### src/rtl/bus_xfer_pkg.sv
// Shared types for the bus transfer sequencer: opcodes, FSM states and the
// default data width.
package bus_xfer_pkg;

  localparam int W_DEF = 4;

  typedef enum logic [1:0] {
    OP_MOV   = 2'b00,
    OP_LOAD  = 2'b01,
    OP_STORE = 2'b10,
    OP_RSVD  = 2'b11
  } op_t;

  typedef enum logic [1:0] {
    S_IDLE  = 2'd0,
    S_DRIVE = 2'd1,
    S_LATCH = 2'd2
  } state_t;

endpackage

### src/rtl/bus_xfer_ctrl_if.sv
// Command handshake plus the tristate bus side of the transfer sequencer.
// Handshake: a command transfers on a rising edge where cmd_valid & cmd_ready;
// the master holds cmd_* stable until then, cmd_ready never depends on cmd_valid.
interface bus_xfer_ctrl_if #(
  parameter int W    = bus_xfer_pkg::W_DEF,
  parameter int NREG = 4
);
  localparam int IW = $clog2(NREG);

  logic          cmd_valid;
  logic          cmd_ready;
  logic [1:0]    cmd_op;
  logic [IW-1:0] cmd_src;
  logic [IW-1:0] cmd_dst;
  logic [W-1:0]  ext_in;
  logic [W-1:0]  bus_i;
  logic          bus_c;
  logic [W-1:0]  bus_z;

  modport master (
    output cmd_valid, cmd_op, cmd_src, cmd_dst, ext_in, bus_z,
    input  cmd_ready, bus_i, bus_c
  );

  modport slave (
    input  cmd_valid, cmd_op, cmd_src, cmd_dst, ext_in, bus_z,
    output cmd_ready, bus_i, bus_c
  );

endinterface

### src/rtl/bus_regfile.sv
// NREG x W register bank: one synchronous write port, a source read port
// and a debug read port, both combinational.
module bus_regfile #(
  parameter int W    = 4,
  parameter int NREG = 4
) (
  input  logic                    clk,
  input  logic                    rst,
  input  logic                    we,
  input  logic [$clog2(NREG)-1:0] waddr,
  input  logic [W-1:0]            wdata,
  input  logic [$clog2(NREG)-1:0] raddr,
  output logic [W-1:0]            rdata,
  input  logic [$clog2(NREG)-1:0] rd_idx,
  output logic [W-1:0]            rd_data
);

  logic [W-1:0] regs [NREG];

  always_ff @(posedge clk) begin
    if (rst) begin
      for (int i = 0; i < NREG; i++) regs[i] <= '0;
    end else if (we) begin
      regs[waddr] <= wdata;
    end
  end

  assign rdata   = regs[raddr];
  assign rd_data = regs[rd_idx];

endmodule

### src/rtl/bus_xfer_ctrl.sv
// Upstream sequencer for the shared tristate bus: accepts MOV/LOAD/STORE
// commands, drives the bus for SETTLE cycles, then samples it. Optional
// completion counter enabled by BUS_XFER_COUNT_EN.
module bus_xfer_ctrl
  import bus_xfer_pkg::*;
#(
  parameter int W      = W_DEF,
  parameter int NREG   = 4,
  parameter int SETTLE = 1
) (
  input  logic                    clk,
  input  logic                    rst,
  bus_xfer_ctrl_if.slave          bus,
  output logic [W-1:0]            ext_out,
  output logic                    done,
  output logic                    err,
  input  logic [$clog2(NREG)-1:0] rd_idx,
  output logic [W-1:0]            rd_data,
  output state_t                  dbg_state
`ifdef BUS_XFER_COUNT_EN
  ,
  output logic [7:0]              xfer_cnt
`endif
);

  localparam int IW = $clog2(NREG);
  localparam int CW = (SETTLE > 1) ? $clog2(SETTLE) : 1;
  localparam logic [CW-1:0] CNT_LOAD = CW'(SETTLE - 1);

  state_t        state, state_nx;
  op_t           op_q;
  op_t           op_in;
  logic [IW-1:0] dst_q;
  logic [W-1:0]  bus_i_q;
  logic [W-1:0]  src_data;
  logic [CW-1:0] cnt;
  logic          accept;
  logic          we;

  assign op_in     = op_t'(bus.cmd_op);
  assign accept    = bus.cmd_valid & bus.cmd_ready;
  assign dbg_state = state;
  assign bus.bus_i = bus_i_q;

  always_ff @(posedge clk) begin
    if (rst) state <= S_IDLE;
    else     state <= state_nx;
  end

  // Reserved ops skip DRIVE so the bus is never enabled for them.
  always_comb begin
    state_nx = state;
    unique case (state)
      S_IDLE:  if (accept) state_nx = (op_in == OP_RSVD) ? S_LATCH : S_DRIVE;
      S_DRIVE: if (cnt == '0) state_nx = S_LATCH;
      S_LATCH: state_nx = S_IDLE;
      default: state_nx = S_IDLE;
    endcase
  end

  always_comb begin
    bus.cmd_ready = (state == S_IDLE);
    bus.bus_c     = (state == S_DRIVE) || ((state == S_LATCH) && (op_q != OP_RSVD));
    done          = (state == S_LATCH);
    err           = (state == S_LATCH) && (op_q == OP_RSVD);
    we            = (state == S_LATCH) && ((op_q == OP_MOV) || (op_q == OP_LOAD));
  end

  always_ff @(posedge clk) begin
    if (rst) begin
      op_q    <= OP_MOV;
      dst_q   <= '0;
      bus_i_q <= '0;
      cnt     <= '0;
      ext_out <= '0;
    end else begin
      if (state == S_IDLE && accept) begin
        op_q  <= op_in;
        dst_q <= bus.cmd_dst;
        cnt   <= CNT_LOAD;
        if (op_in == OP_LOAD)      bus_i_q <= bus.ext_in;
        else if (op_in != OP_RSVD) bus_i_q <= src_data;
      end else if (state == S_DRIVE && cnt != '0) begin
        cnt <= cnt - CW'(1);
      end
      if (state == S_LATCH && op_q == OP_STORE) ext_out <= bus.bus_z;
    end
  end

`ifdef BUS_XFER_COUNT_EN
  always_ff @(posedge clk) begin
    if (rst)       xfer_cnt <= '0;
    else if (done) xfer_cnt <= xfer_cnt + 8'd1;
  end
`endif

  bus_regfile #(
    .W    (W),
    .NREG (NREG)
  ) u_regs (
    .clk     (clk),
    .rst     (rst),
    .we      (we),
    .waddr   (dst_q),
    .wdata   (bus.bus_z),
    .raddr   (bus.cmd_src),
    .rdata   (src_data),
    .rd_idx  (rd_idx),
    .rd_data (rd_data)
  );

endmodule

### src/flat_wrapper.sv
// flat-port wrapper written by rule: the top's interface ports become plain ports
module bus_xfer_ctrl_flat import bus_xfer_pkg::*;
#(
  parameter int W      = W_DEF,
  parameter int NREG   = 4,
  parameter int SETTLE = 1
)
  (clk, rst, ext_out, done, err, rd_idx, rd_data, dbg_state, bus_cmd_valid, bus_cmd_op, bus_cmd_src, bus_cmd_dst, bus_ext_in, bus_bus_z, bus_cmd_ready, bus_bus_i, bus_bus_c);
  bus_xfer_ctrl_if #(.W(W), .NREG(NREG)) bus_i ();
  input  logic clk;
  input  logic rst;
  output logic [W-1:0] ext_out;
  output logic done;
  output logic err;
  input  logic [$clog2(NREG)-1:0] rd_idx;
  output logic [W-1:0] rd_data;
  output state_t dbg_state;
  input wire logic [$bits(bus_i.cmd_valid)-1:0] bus_cmd_valid;
  input wire logic [$bits(bus_i.cmd_op)-1:0] bus_cmd_op;
  input wire logic [$bits(bus_i.cmd_src)-1:0] bus_cmd_src;
  input wire logic [$bits(bus_i.cmd_dst)-1:0] bus_cmd_dst;
  input wire logic [$bits(bus_i.ext_in)-1:0] bus_ext_in;
  input wire logic [$bits(bus_i.bus_z)-1:0] bus_bus_z;
  output wire logic [$bits(bus_i.cmd_ready)-1:0] bus_cmd_ready;
  output wire logic [$bits(bus_i.bus_i)-1:0] bus_bus_i;
  output wire logic [$bits(bus_i.bus_c)-1:0] bus_bus_c;
  assign bus_i.cmd_valid = bus_cmd_valid;
  assign bus_i.cmd_op = bus_cmd_op;
  assign bus_i.cmd_src = bus_cmd_src;
  assign bus_i.cmd_dst = bus_cmd_dst;
  assign bus_i.ext_in = bus_ext_in;
  assign bus_i.bus_z = bus_bus_z;
  assign bus_cmd_ready = bus_i.cmd_ready;
  assign bus_bus_i = bus_i.bus_i;
  assign bus_bus_c = bus_i.bus_c;
  bus_xfer_ctrl #(.W(W), .NREG(NREG), .SETTLE(SETTLE)) u_core (.clk(clk), .rst(rst), .bus(bus_i), .ext_out(ext_out), .done(done), .err(err), .rd_idx(rd_idx), .rd_data(rd_data), .dbg_state(dbg_state));
endmodule
### config.mk
export PLATFORM = asap7
export DESIGN_NAME = bus_xfer_ctrl_flat
export DESIGN_NICKNAME = d
export VERILOG_FILES = /design/src/rtl/bus_xfer_pkg.sv /design/src/rtl/bus_xfer_ctrl_if.sv /design/src/rtl/bus_regfile.sv /design/src/rtl/bus_xfer_ctrl.sv /design/src/flat_wrapper.sv
export SDC_FILE = /design/constraint.sdc
export NUM_CORES = 1
export LEC_CHECK = 0
export BUFFER_PORTS_ARGS = -buffer_cell BUFx2_ASAP7_75t_R
export CORE_ASPECT_RATIO = 1.1
export CORE_MARGIN = 1.2
export CORE_UTILIZATION = 56
export CORNER = BC
export DETAILED_ROUTE_END_ITERATION = 10
export PLACE_DENSITY_LB_ADDON = 0.3
export REMOVE_ABC_BUFFERS = 1
export SLEW_MARGIN = 15
export SYNTH_ARGS = -nofsm -noshare
export SYNTH_HDL_FRONTEND = slang
export SYNTH_HIERARCHICAL = 1
export SYNTH_MINIMUM_KEEP_SIZE = 0
export SYNTH_SLANG_ARGS = --single-unit
### constraint.sdc
# times in ps, capacitances in fF
create_clock -name clk -period 200 [get_ports clk]
set_input_delay 10 -clock clk [delete_from_list [all_inputs] [get_ports clk]]
set_output_delay 10 -clock clk [all_outputs]
set_load 1 [all_outputs]
# Yosys cells after proc, flatten, opt, wreduce, memory -nomap -nowiden
# Memory sizes are Yosys's and may differ from the RTL's.
# Index checks and enable logic that the tools add are counted.
# classes
n_addsub,1
n_eq_ne,11
n_mux,14
n_bitwise,1
reduce_logical,15
# ops
op,n
two-way mux 4 bit,3
== test 2 bit (second input constant),4
two-way mux 2 bit,4
inequality test 2 bit (second input constant),4
== test 2 x 1 -> 1 bit (second input constant),3
logical AND 1 bit,6
two-way mux 1 bit,6
logical NOT 2 bit,2
one-hot mux 2 bit (2 select lines),1
AND reduction 2 bit,2
OR reduction 4 bit,1
logical OR 1 bit,2
nonzero test 2 bit,1
OR reduction 2 bit,1
bitwise AND 1 bit,1
subtractor 1 bit (second input constant),1
# word_totals
ff_bits,15
ramBits,16
inputBits,19
out_inout_bits,18
wordCells,49
memories,1
# mem_list
name,words,word_bits,rd,rd_ports_with_merged_regs,write_ports,line_no,text
u_core.u_regs.regs,4,4,2,0,4,bus_regfile.sv:18,logic [W-1:0] regs [NREG];

# Logic depth before layout (Yosys ltp)
# Gate-level depths: netlist of run 1.
# depth
ltp_word,8
ltp_mapped,7
ltp_nobuf,5

# Hierarchy
# Netlist of run 1, hierarchy kept.
# modules_own_cells
module,instances,cells_each,area_each_um2,seq_area_each_um2
bus_regfile,1,136,15.921,4.666
bus_xfer_ctrl,1,87,10.731,4.374

# Worst setup path before layout of run 1
# No wires, ideal clock.
# synth_timing
kind,flip-flop to flip-flop
startpoint,register u_core.state[1] (netlist: u_core/dbg_state[1])
endpoint,memory u_core.u_regs.regs[3][3]
setup_time_ps,15.4
t_arrival_ps,151.9
required_ps,184.6
path_slack_ps,32.7
path_stages_with_launch,8
path_buffers,2
period_less_slack_ps,167.3
cell_sequence,DFFHQNx1 -> BUFx4f -> INVx1 -> AND3x1 -> BUFx6f -> NAND2x2 -> OR4x1 -> NAND2x1
# synth_rtl
item,line_no,text
from (decl),bus_xfer_ctrl.sv:30,"state_t state, state_nx;"
from (signal assigned),bus_xfer_ctrl.sv:47,else state <= state_nx;
to (decl),bus_regfile.sv:18,

==> run metrics, run 1 <==
status completed; CTS tree done; Syn. warnings 34; Critical R2R Capture u_core/u_regs/regs[2][2]$_SDFFCE_PN0P_; CTS H-Tree Depth 2; clk_skew 3.37 ps; post-synth top area share 33.9%; worst-case reg-to-reg path depth 4; CP Cell Sequence AND3x1 -> NAND2x2 -> NOR2x1 -> OAI21x1; cell taking the most area after synthesis DFFHQNx1; Place WS 24.1 ps; Antenna Violating Nets Remaining 0; Leakage 19.1 nW; fin nets 282; endpoints failing setup 0; Worst Setup EP u_core/u_regs/regs[2][2]$_SDFFCE_PN0P_; Worst-path clk slew 21 ps; Slew @ Worst Pin 70.0 ps; synthesized area per cell 0.120 um2; Min Clock Period, post-route 182 ps; area of the core 45.9 um2; utilization after layout 66.6%; die area 86.5 um2; largest net degree at the start of global routing 30; DRC Markers 0; CP startpoint u_core/dbg_state[0]$_SDFFE_PP0P_; Levels on crit path 4; vias in the first global route 1872; final hold viol count 0; critical path peak fanout 9; die width 8.98 um; global-route wire length before repair 804 um; depth of the worst hold-timing path 3; Synth Cell Area 26.7 um2; max-cap viol count 0; Post-Route WL 485 um; crit path DAT 206 ps; TritonCTS Sinks 31; final period utilization 90.9%; Core Rows 26; worst hold-check path type primary input to flip-flop; top-count cell post-synth INVx1; # resized after CTS 0; final setup margin 18.1 ps; share of cells above drive strength 1 39.4%; Overflow after GRT 0; DP HPWL 367 um; DR iter-0 viols 74; Vias/cell 6.24; area grow syn2layout 14.6%; num ports 37; share of synthesized flip-flops with an asynchronous set or reset 0%; GRT Total Usage 7.32%; Synth area leaders DFFHQNx1, OA211x2, NAND2x1; Max-slew headroom 78.1%; P per Cell Area 16500 nW/um2; crit path kind flip-flop to flip-flop; post-CTS setup buffers 0; Synth cell types 27; # hold bufs at CTS 9; total CTS buffers 5; root buf cell BUFx2; critical path's top delay family simple AND/OR/NAND/NOR gates; I/O Buffers 36; cells after synthesis 223; Slew Limit Fails 0; CP required 225 ps; most common flop cell mapped by yosys DFFHQNx1; via count 1973; clk buf depth 2; Clk Latency, worst-skew pair 37 ps; CP max stage cell DFFHQNx1; FF+latch count, synth 31; flop2flop setup slack 18 ps; RR Startpoint u_core/dbg_state[0]$_SDFFE_PP0P_; CP Buf/Inv Count 0; critical path launch point type flip-flop; Die H 9.64 um; Setup TNS Final 0 ps; peak supply drop 0.00361 V; routed len/inst 1.53 um; Antenna Cells 0; Synth top cells by count INVx1, DFFHQNx1, NAND2x1; sequential element share of the synthesized area 33.9%; number of fill cells in the layout 255; Placer Congestion 0.506; crit-path max cell delay 61 ps; RSZ-0062 raised after global routing no; Initial Utilization 58.1%; endpoint class of the critical path flip-flop; drt pass-1 iters 4; maximum clock rate 5.50 GHz
==> how the worst min path moves through the flow <==
stage / endpoint / slack, ps / startpoint
after global routing: u_core/dst_q[1]$_SDFFE_PP0P_ / 1 / bus_cmd_dst[1]
after floorplan: u_core/dbg_state[0]$_SDFFE_PP0P_ / 5 / rst
after CTS: u_core/dst_q[1]$_SDFFE_PP0P_ / 3 / bus_cmd_dst[1]
after detailed placement: u_core/dst_q[1]$_SDFFE_PP0P_ / 33 / bus_cmd_dst[1]
after global placement: u_core/dst_q[1]$_SDFFE_PP0P_ / 33 / bus_cmd_dst[1]
final: u_core/dst_q[1]$_SDFFE_PP0P_ / 4 / bus_cmd_dst[1]
==> routing by layer <==
metal | part of all wire [%] | global-route usage [%] | vias to the layer above | routed length (um)
M4 | 9.5 | 2.90 | 23 | 46
M2 | 38 | 15.4 | 1000 | 185
M7 | 0 | 0 | - | 0
M1 | - | - | 837 | -
M6 | 0 | 0 | 0 | 0
M5 | 3.5 | 2.59 | 0 | 17
M3 | 49 | 14.7 | 113 | 236
==> sequential cells by signal, indices dropped and copies added (netlist names) <==
name and flops:
u_core/u_regs/regs 16, u_core/bus.bus_i 4, u_core/ext_out 4, u_core/dbg_state 2, u_core/dst_q 2, u_core/op_q 2, u_core/cnt 1
==> cell type report <==
| class | instances | area, um2 | area share (%) |
|---|---|---|---|
| timing repair buffer | 48 | 3.54 | 11.6 |
| multi-input combinational | 142 | 14.1 | 46.3 |
| sequential | 31 | 9.04 | 29.6 |
| clock buffer | 8 | 0.744 | 2.43 |
| tap | 52 | 1.52 | 4.96 |
| inverter | 35 | 1.57 | 5.16 |
==> tightest hold or removal path, stage by stage <==
cell,delay (ps)
BUFx2,10
BUFx2,12
OA211x2,21
==> metrics by stage <==
step	area [um2]	hold slack, ps	cells	power, mW
4_1_cts	30.5	2.85	316	0.507
3_3_place_gp	29.1	32.9	299	0.353
2_1_floorplan	24.7	4.73	208	0.317
6_report	30.5	3.51	316	0.505
3_5_place_dp	29.1	32.8	299	0.353
5_1_grt	30.5	1.23	316	0.520
==> cell families (layout without fill, tap and decap cells) <==
kind of cell | count (synthesis) | after routing | synth area share, %
compound gates | 58 | 58 | 23.0
buf+inv | 50 | 91 | 13.1
flops | 31 | 31 | 33.9
simple gates | 84 | 84 | 30.0
==> cells in the final DEF, fill, tap and decap left out, types with 2 or more instances in the layout <==
| master | n |
|---|---|
| NOR2x1 | 13 |
| AO21x1 | 15 |
| AND5x1 | 4 |
| OA21x2 | 2 |
| AND2x2 | 2 |
| NAND2x1 | 25 |
| AND3x1 | 8 |
| BUFx2 | 52 |
| BUFx3 | 3 |
| OR4x1 | 10 |
| DFFHQNx1 | 31 |
| OA211x2 | 20 |
| OR2x2 | 8 |
| OR5x1 | 4 |
| OAI21x1 | 8 |
| AO21x2 | 12 |
| OR3x1 | 7 |
| INVx1 | 33 |
==> report_power, final <==
| part | total (mW) | leakage, nW | internal [mW] | switching (mW) |
|---|---|---|---|---|
| logic | 0.0956 | 13.5 | 0.0451 | 0.0505 |
| clock network | 0.157 | 0.533 | 0.0798 | 0.0771 |
| registers | 0.253 | 5.08 | 0.244 | 0.00831 |
Power figures use the tool's default switching activity.
==> run 2: changes to the inputs <==
- PLACE_DENSITY: unset -> 0.81
- PLACE_DENSITY_LB_ADDON: 0.3 -> unset
==> run 2 against run 1 <==
Effect of this change: combinational power rose by 2%; maximum frequency up 1.7%; cell count grew 0.95%; sequential share of layout area is 0.90 points lower; sequential cell count did not move; critical endpoint is now bus_bus_c; largest cell class unchanged.
==> run metrics, run 2 (synthesized netlist as in run 1, its figures left out) <==
status completed; area grow syn2layout 18.2%; critical path launch point type flip-flop; max reg flops 16 (unchanged); depth of the worst hold-timing path 3 (unchanged); post-CTS setup buffers 0 (unchanged); drt pass-1 iters 2 (-2); peak supply drop 0.00549 V (+52%); Post-Route WL 482 um (-0.62%); share of cells above drive strength 1 40.1% (+0.68 points); worst hold-check path type primary input to flip-flop; final period utilization 89.4% (-1.6 points); max-cap viol count 0 (unchanged); Core Rows 26 (unchanged); M4 WL 41 um (-11%); Reg with most FFs u_core/u_regs/regs; clk_skew 3.00 ps (-0.371 ps); via count 2070 (+4.9%); root buf cell BUFx2; TritonCTS Sinks 31 (unchanged); P per Cell Area 20300 nW/um2 (+23%); GRT busiest layer M2; M3 WL 233 um (-1.3%); critical path peak fanout 4 (-5); I/O Buffers 36 (unchanged); routed len/inst 1.51 um (-1.6%); Slew @ Worst Pin 70.8 ps (+0.798 ps); die width 8.98 um (unchanged); CP max stage cell DFFHQNx1; most frequent cells in the layout BUFx2, INVx1, DFFHQNx1; total CTS buffers 5 (unchanged); vias in the first global route 1871 (-0.053%); CP Cell Sequence BUFx3 -> AND2x2 -> OA21x2 -> AO21x1 -> BUFx2; Final Instance Count excl. Fillers 319 (+0.95%); M2 usage 14.9% (-0.48 points); Design Power 0.641 mW (+27%); Antenna Cells 0 (unchanged); CTS H-Tree Depth 2 (unchanged); Placer Congestion 0.513 (+1.5%); crit-path max cell delay 50 ps (-10 ps); GRT Total Usage 7.16% (-0.16 points); crit path kind flip-flop to primary output; CP required 190 ps (-35 ps); cell area after layout 31.5 um2 (+3.2%); Min Clock Period, post-route 179 ps (-3.11 ps); DR iter-0 viols 38 (-49%); Overflow after GRT 0 (unchanged); clk buf depth 2 (unchanged); Initial Utilization 58.1% (unchanged); fin nets 285 (+1.1%); CTS tree done; grt M4 use 2.85% (-0.048 points); RSZ-0062 raised after global routing no; Die H 9.64 um (unchanged); Worst-path clk slew 23 ps (+2 ps); Vias/cell 6.49 (+3.9%); Slew Limit Fails 0 (unchanged); Setup TNS Final 0 ps (unchanged); GR Util M3 14.0% (-0.75 points); die area 86.5 um2 (unchanged); Antenna Violating Nets Remaining 0 (unchanged); Cells after DPL 300 (+0.33%); DP HPWL 369 um (+0.46%); number of fill cells in the layout 269 (+5.5%); endpoint class of the critical path primary output; Clk Latency, worst-skew pair 39 ps (+2 ps); endpoints failing setup 0 (unchanged); num ports 37 (unchanged); M2 WL 182 um (-1.6%); crit path DAT 169 ps (-38 ps); Max-slew headroom 77.9% (-0.25 points); Leakage 20.2 nW (+5.4%); DP Area 29.2 um2 (+0.30%); maximum clock rate 5.59 GHz (+1.7%); DRC Markers 0 (unchanged); final hold viol count 0 (unchanged); worst-case reg-to-reg path depth 5 (+1); area of the core 45.9 um2 (unchanged); largest net degree at the start of global routing 25 (-17%); commonest non-fill, non-tap cell in the layout BUFx2; global-route wire length before repair 789 um (-1.9%)
[run 2: cell count changes in the layout (fill, tap and decap cells not counted)]
cell,previous run,this run
BUFx3,3,4
BUFx24,0,2
[run 2: path summary, 6_finish.rpt]
check	start	to	slack, ps
hold reg to reg	u_core/u_regs/regs[3][3]$_DFFE_PP_	u_core/u_regs/regs[3][3]$_DFFE_PP_	45
setup / recovery	u_core/dbg_state[0]$_SDFFE_PP0P_	bus_bus_c	21
hold / removal	bus_cmd_dst[1]	u_core/dst_q[1]$_SDFFE_PP0P_	3
setup reg to reg	u_core/dbg_state[1]$_SDFFE_PP0P_	u_core/u_regs/regs[2][0]$_SDFFCE_PN0P_	32
[run 2: layer usage]
metal | share of wire, % | vias to the layer above
M7 | 0 | -
M6 | 0 | 0
M5 | 5.2 | 0
M4 | 8.5 | 26
M3 | 48 | 103
M2 | 38 | 1098
M1 | - | 843
[run 2: power breakdown]
group / total, mW / switching [mW] / internal, mW
clock: 0.291 / 0.0917 / 0.200
combinational: 0.0976 / 0.0513 / 0.0463
sequential: 0.252 / 0.00762 / 0.244
total: 0.641 / 0.151 / 0.490
[run 2: what timing repair did]
action	4_1_cts	5_1_grt
hold buffers	10	1
resized for setup	0	0
hold endpoints to repair	19	1
[run 2: cell type report]
class / count / area, um2 / share of cell area [%]
inverters: 35 / 1.57 / 5.00
repair buffers: 51 / 3.78 / 12.0
well taps: 52 / 1.52 / 4.81
clock buffers: 8 / 1.47 / 4.67
multi-input cells: 142 / 14.1 / 44.8
flip-flops and latches: 31 / 9.04 / 28.7
[run 2: stage by stage]
step | setup slack [ps] | hold slack [ps] | utilization [%]
after floorplan | 16.7 | 4.73 | -
after CTS | 19.9 | 0.874 | 68.5
final | 21.2 | 2.64 | 68.7
after detailed placement | 37.6 | 30.5 | 63.7
after global routing | 14.0 | 0.472 | 68.7
after global placement | 39.8 | 30.7 | 63.7
[run 2: critical path: cells and delay by family (launching register included)]
| family | cells | cell delay [ps] |
|---|---|---|
| flip-flops | 1 | 50 |
| buffers and inverters | 2 | 37 |
| AND/OR/NAND/NOR | 1 | 16 |
| AO/OA/AOI/OAI | 2 | 27 |
==> run 3: changes to the inputs <==
- CORE_UTILIZATION: 56 -> 60
- PLACE_DENSITY: 0.81 -> 0.86
- clock period: 200 -> 225 ps (I/O delays scaled with it)
==> run 3 against run 2 <==
Effect of this change: first-iteration DRC count grew 24%; clock power shrank 52%; combinational power shrank 15%; worst setup slack gained 20 ps; cell area shrank 4.1%; largest power group is now registers; wire length shrank 0.21%; sequential cell count is the same; die area shrank 5.0%; cell count shrank 2.8%.
==> run metrics, run 3 (synthesized netlist as in run 1, its figures left out) <==
status completed; critical path peak fanout 9 (+5); global-route wire length before repair 795 um (+0.76%); Vias/cell 6.55 (+0.91%); max reg flops 16 (unchanged); RR Startpoint u_core/dbg_state[0]$_SDFFE_PP0P_; via count 2030 (-1.9%); Clk Latency, worst-skew pair 37 ps (-2 ps); Initial Utilization 63.0% (+4.9 points); Reg with most FFs u_core/u_regs/regs; max-cap viol count 0 (unchanged); Placer Congestion 0.530 (+3.3%); crit path DAT 209 ps (+40 ps); critical path launch point type flip-flop; die area 82.2 um2 (-5.0%); DRC Markers 0 (unchanged); Die H 9.39 um (-2.6%); clk buf depth 2 (unchanged); routed len/inst 1.55 um (+2.7%); Critical R2R Capture u_core/u_regs/regs[2][3]$_SDFFCE_PN0P_; depth of the worst hold-timing path 3 (unchanged); Max-slew headroom 73.4% (-4.5 points); Overflow after GRT 0 (unchanged); most frequent cells in the layout BUFx2, INVx1, DFFHQNx1; Leakage 18.9 nW (-6.0%); RSZ-0062 raised after global routing no; Antenna Violating Nets Remaining 0 (unchanged); CTS H-Tree Depth 2 (unchanged); GRT Total Usage 7.45% (+0.29 points); crit path kind flip-flop to flip-flop; Slew @ Worst Pin 85.1 ps (+14.3 ps); peak supply drop 0.00254 V (-54%); commonest non-fill, non-tap cell in the layout BUFx2; final period utilization 81.9%; P per Cell Area 14800 nW/um2 (-27%); post-CTS setup buffers 0 (unchanged); largest net degree at the start of global routing 33 (+32%); P_sw 0.121 mW (-19%); Hold EP u_core/dst_q[1]$_SDFFE_PP0P_; CTS tree done; Clk pwr share 31.2% (-14 points); Worst-path clk slew 22 ps (about the same); Comb power frac 18.6% (+3.4 points); flop2flop setup slack 41 ps (+8 ps); Core Rows 25 (-3.8%); Setup TNS Final 0 ps (unchanged); area of the core 42.3 um2 (-7.8%); DP HPWL 369 um (about the same); CP required 250 ps (+60 ps); endpoints failing setup 0 (unchanged); final hold viol count 0 (unchanged); utilization after layout 71.4% (+2.8 points); Final Instance Count excl. Fillers 310 (-2.8%); Min Clock Period, post-route 184 ps; maximum clock rate 5.43 GHz; vias in the first global route 1849 (-1.2%); TritonCTS Sinks 31 (unchanged); DR iter-0 viols 47 (+24%); area grow syn2layout 13.3%; total CTS buffers 5 (unchanged); worst hold-check path type primary input to flip-flop; I/O Buffers 36 (unchanged); drt pass-1 iters 2 (unchanged); Slew Limit Fails 0 (unchanged); Cells after DPL 295 (-1.7%); clk_skew 3.75 ps (+0.750 ps); die width 8.75 um (-2.5%); endpoint class of the critical path flip-flop; P_int 0.326 mW (-33%); sw frac 27.1% (+3.6 points); root buf cell BUFx2; Antenna Cells 0 (unchanged); Post-Route WL 481 um (-0.21%); fin nets 279 (-2.1%); worst-case reg-to-reg path depth 4 (-1); share of cells above drive strength 1 38.5% (-1.6 points); Sequential Power Share 50.1% (+11 points); worst hold start bus_cmd_dst[1]; num ports 37 (unchanged)
## run 3: cell types whose count changed in the layout (fill, tap and decap cells not counted), sizes merged
cell / delta
BUF: -7
## run 3: power groups by stage
stage / logic, mW / clock network, mW / registers [mW]
finish: 0.0833 / 0.140 / 0.224
global route: 0.0874 / 0.147 / 0.225
CTS: 0.0833 / 0.141 / 0.224
floorplan: 0.0493 / 0 / 0.233
global placement: 0.0797 / 0 / 0.233
detailed placement: 0.0800 / 0 / 0.233
## run 3: worst max-delay path by stage
stage | end | cells after the start | from | slack (ps)
after floorplan | u_core/u_regs/regs[3][3]$_DFFE_PP_ | 5 | u_core/dbg_state[1]$_SDFFE_PP0P_ | 42
after global placement | u_core/u_regs/regs[2][3]$_SDFFCE_PN0P_ | 4 | u_core/dbg_state[0]$_SDFFE_PP0P_ | 50
after detailed placement | u_core/u_regs/regs[2][3]$_SDFFCE_PN0P_ | 4 | u_core/dbg_state[0]$_SDFFE_PP0P_ | 47
after CTS | u_core/u_regs/regs[2][3]$_SDFFCE_PN0P_ | 4 | u_core/dbg_state[0]$_SDFFE_PP0P_ | 42
after global routing | u_core/u_regs/regs[2][0]$_SDFFCE_PN0P_ | 4 | u_core/dbg_state[0]$_SDFFE_PP0P_ | 34
final | u_core/u_regs/regs[2][3]$_SDFFCE_PN0P_ | 4 | u_core/dbg_state[0]$_SDFFE_PP0P_ | 41
## run 3: cell type report
type / count / area (um2)
fill: 254 / 12.1
clock buffer: 7 / 0.714
inverter: 35 / 1.57
multi-input combinational: 142 / 14.1
sequential: 31 / 9.04
timing repair buffer: 45 / 3.30
tap: 50 / 1.46
## run 3: timing repair
| action | 4_1_cts | 5_1_grt |
|---|---|---|
| setup endpoints to repair | 0 | 0 |
| hold buffers | 8 | 0 |
| hold endpoints to repair | 8 | 0 |
| gates resized for setup | 0 | 0 |
## run 3: routing by layer
metal | GRT usage [%] | up-vias | wire, um
M1 | - | 830 | -
M2 | 16.2 | 1049 | 181
M3 | 14.7 | 118 | 227
M4 | 2.18 | 33 | 43
M5 | 3.27 | 0 | 28
M6 | 0 | 0 | 0
M7 | 0 | - | 0
## run 3: critical path, cell delays in order (launching register included)
cell and delay [ps]:
DFFHQNx1 61, AND3x1 39, NAND2x2 28, NOR2x1 25
OAI21x1 16
## run 3: per-stage QoR
stage	hold slack (ps)	instance area, um2	setup WS (ps)	power, mW
after floorplan	5.98	24.7	41.7	0.282
after global placement	34.1	28.9	50.3	0.312
after detailed placement	34.3	28.9	47.4	0.313
after CTS	4.72	30.2	42.5	0.449
after global routing	3.33	30.2	34.0	0.459
final	5.54	30.2	40.8	0.448
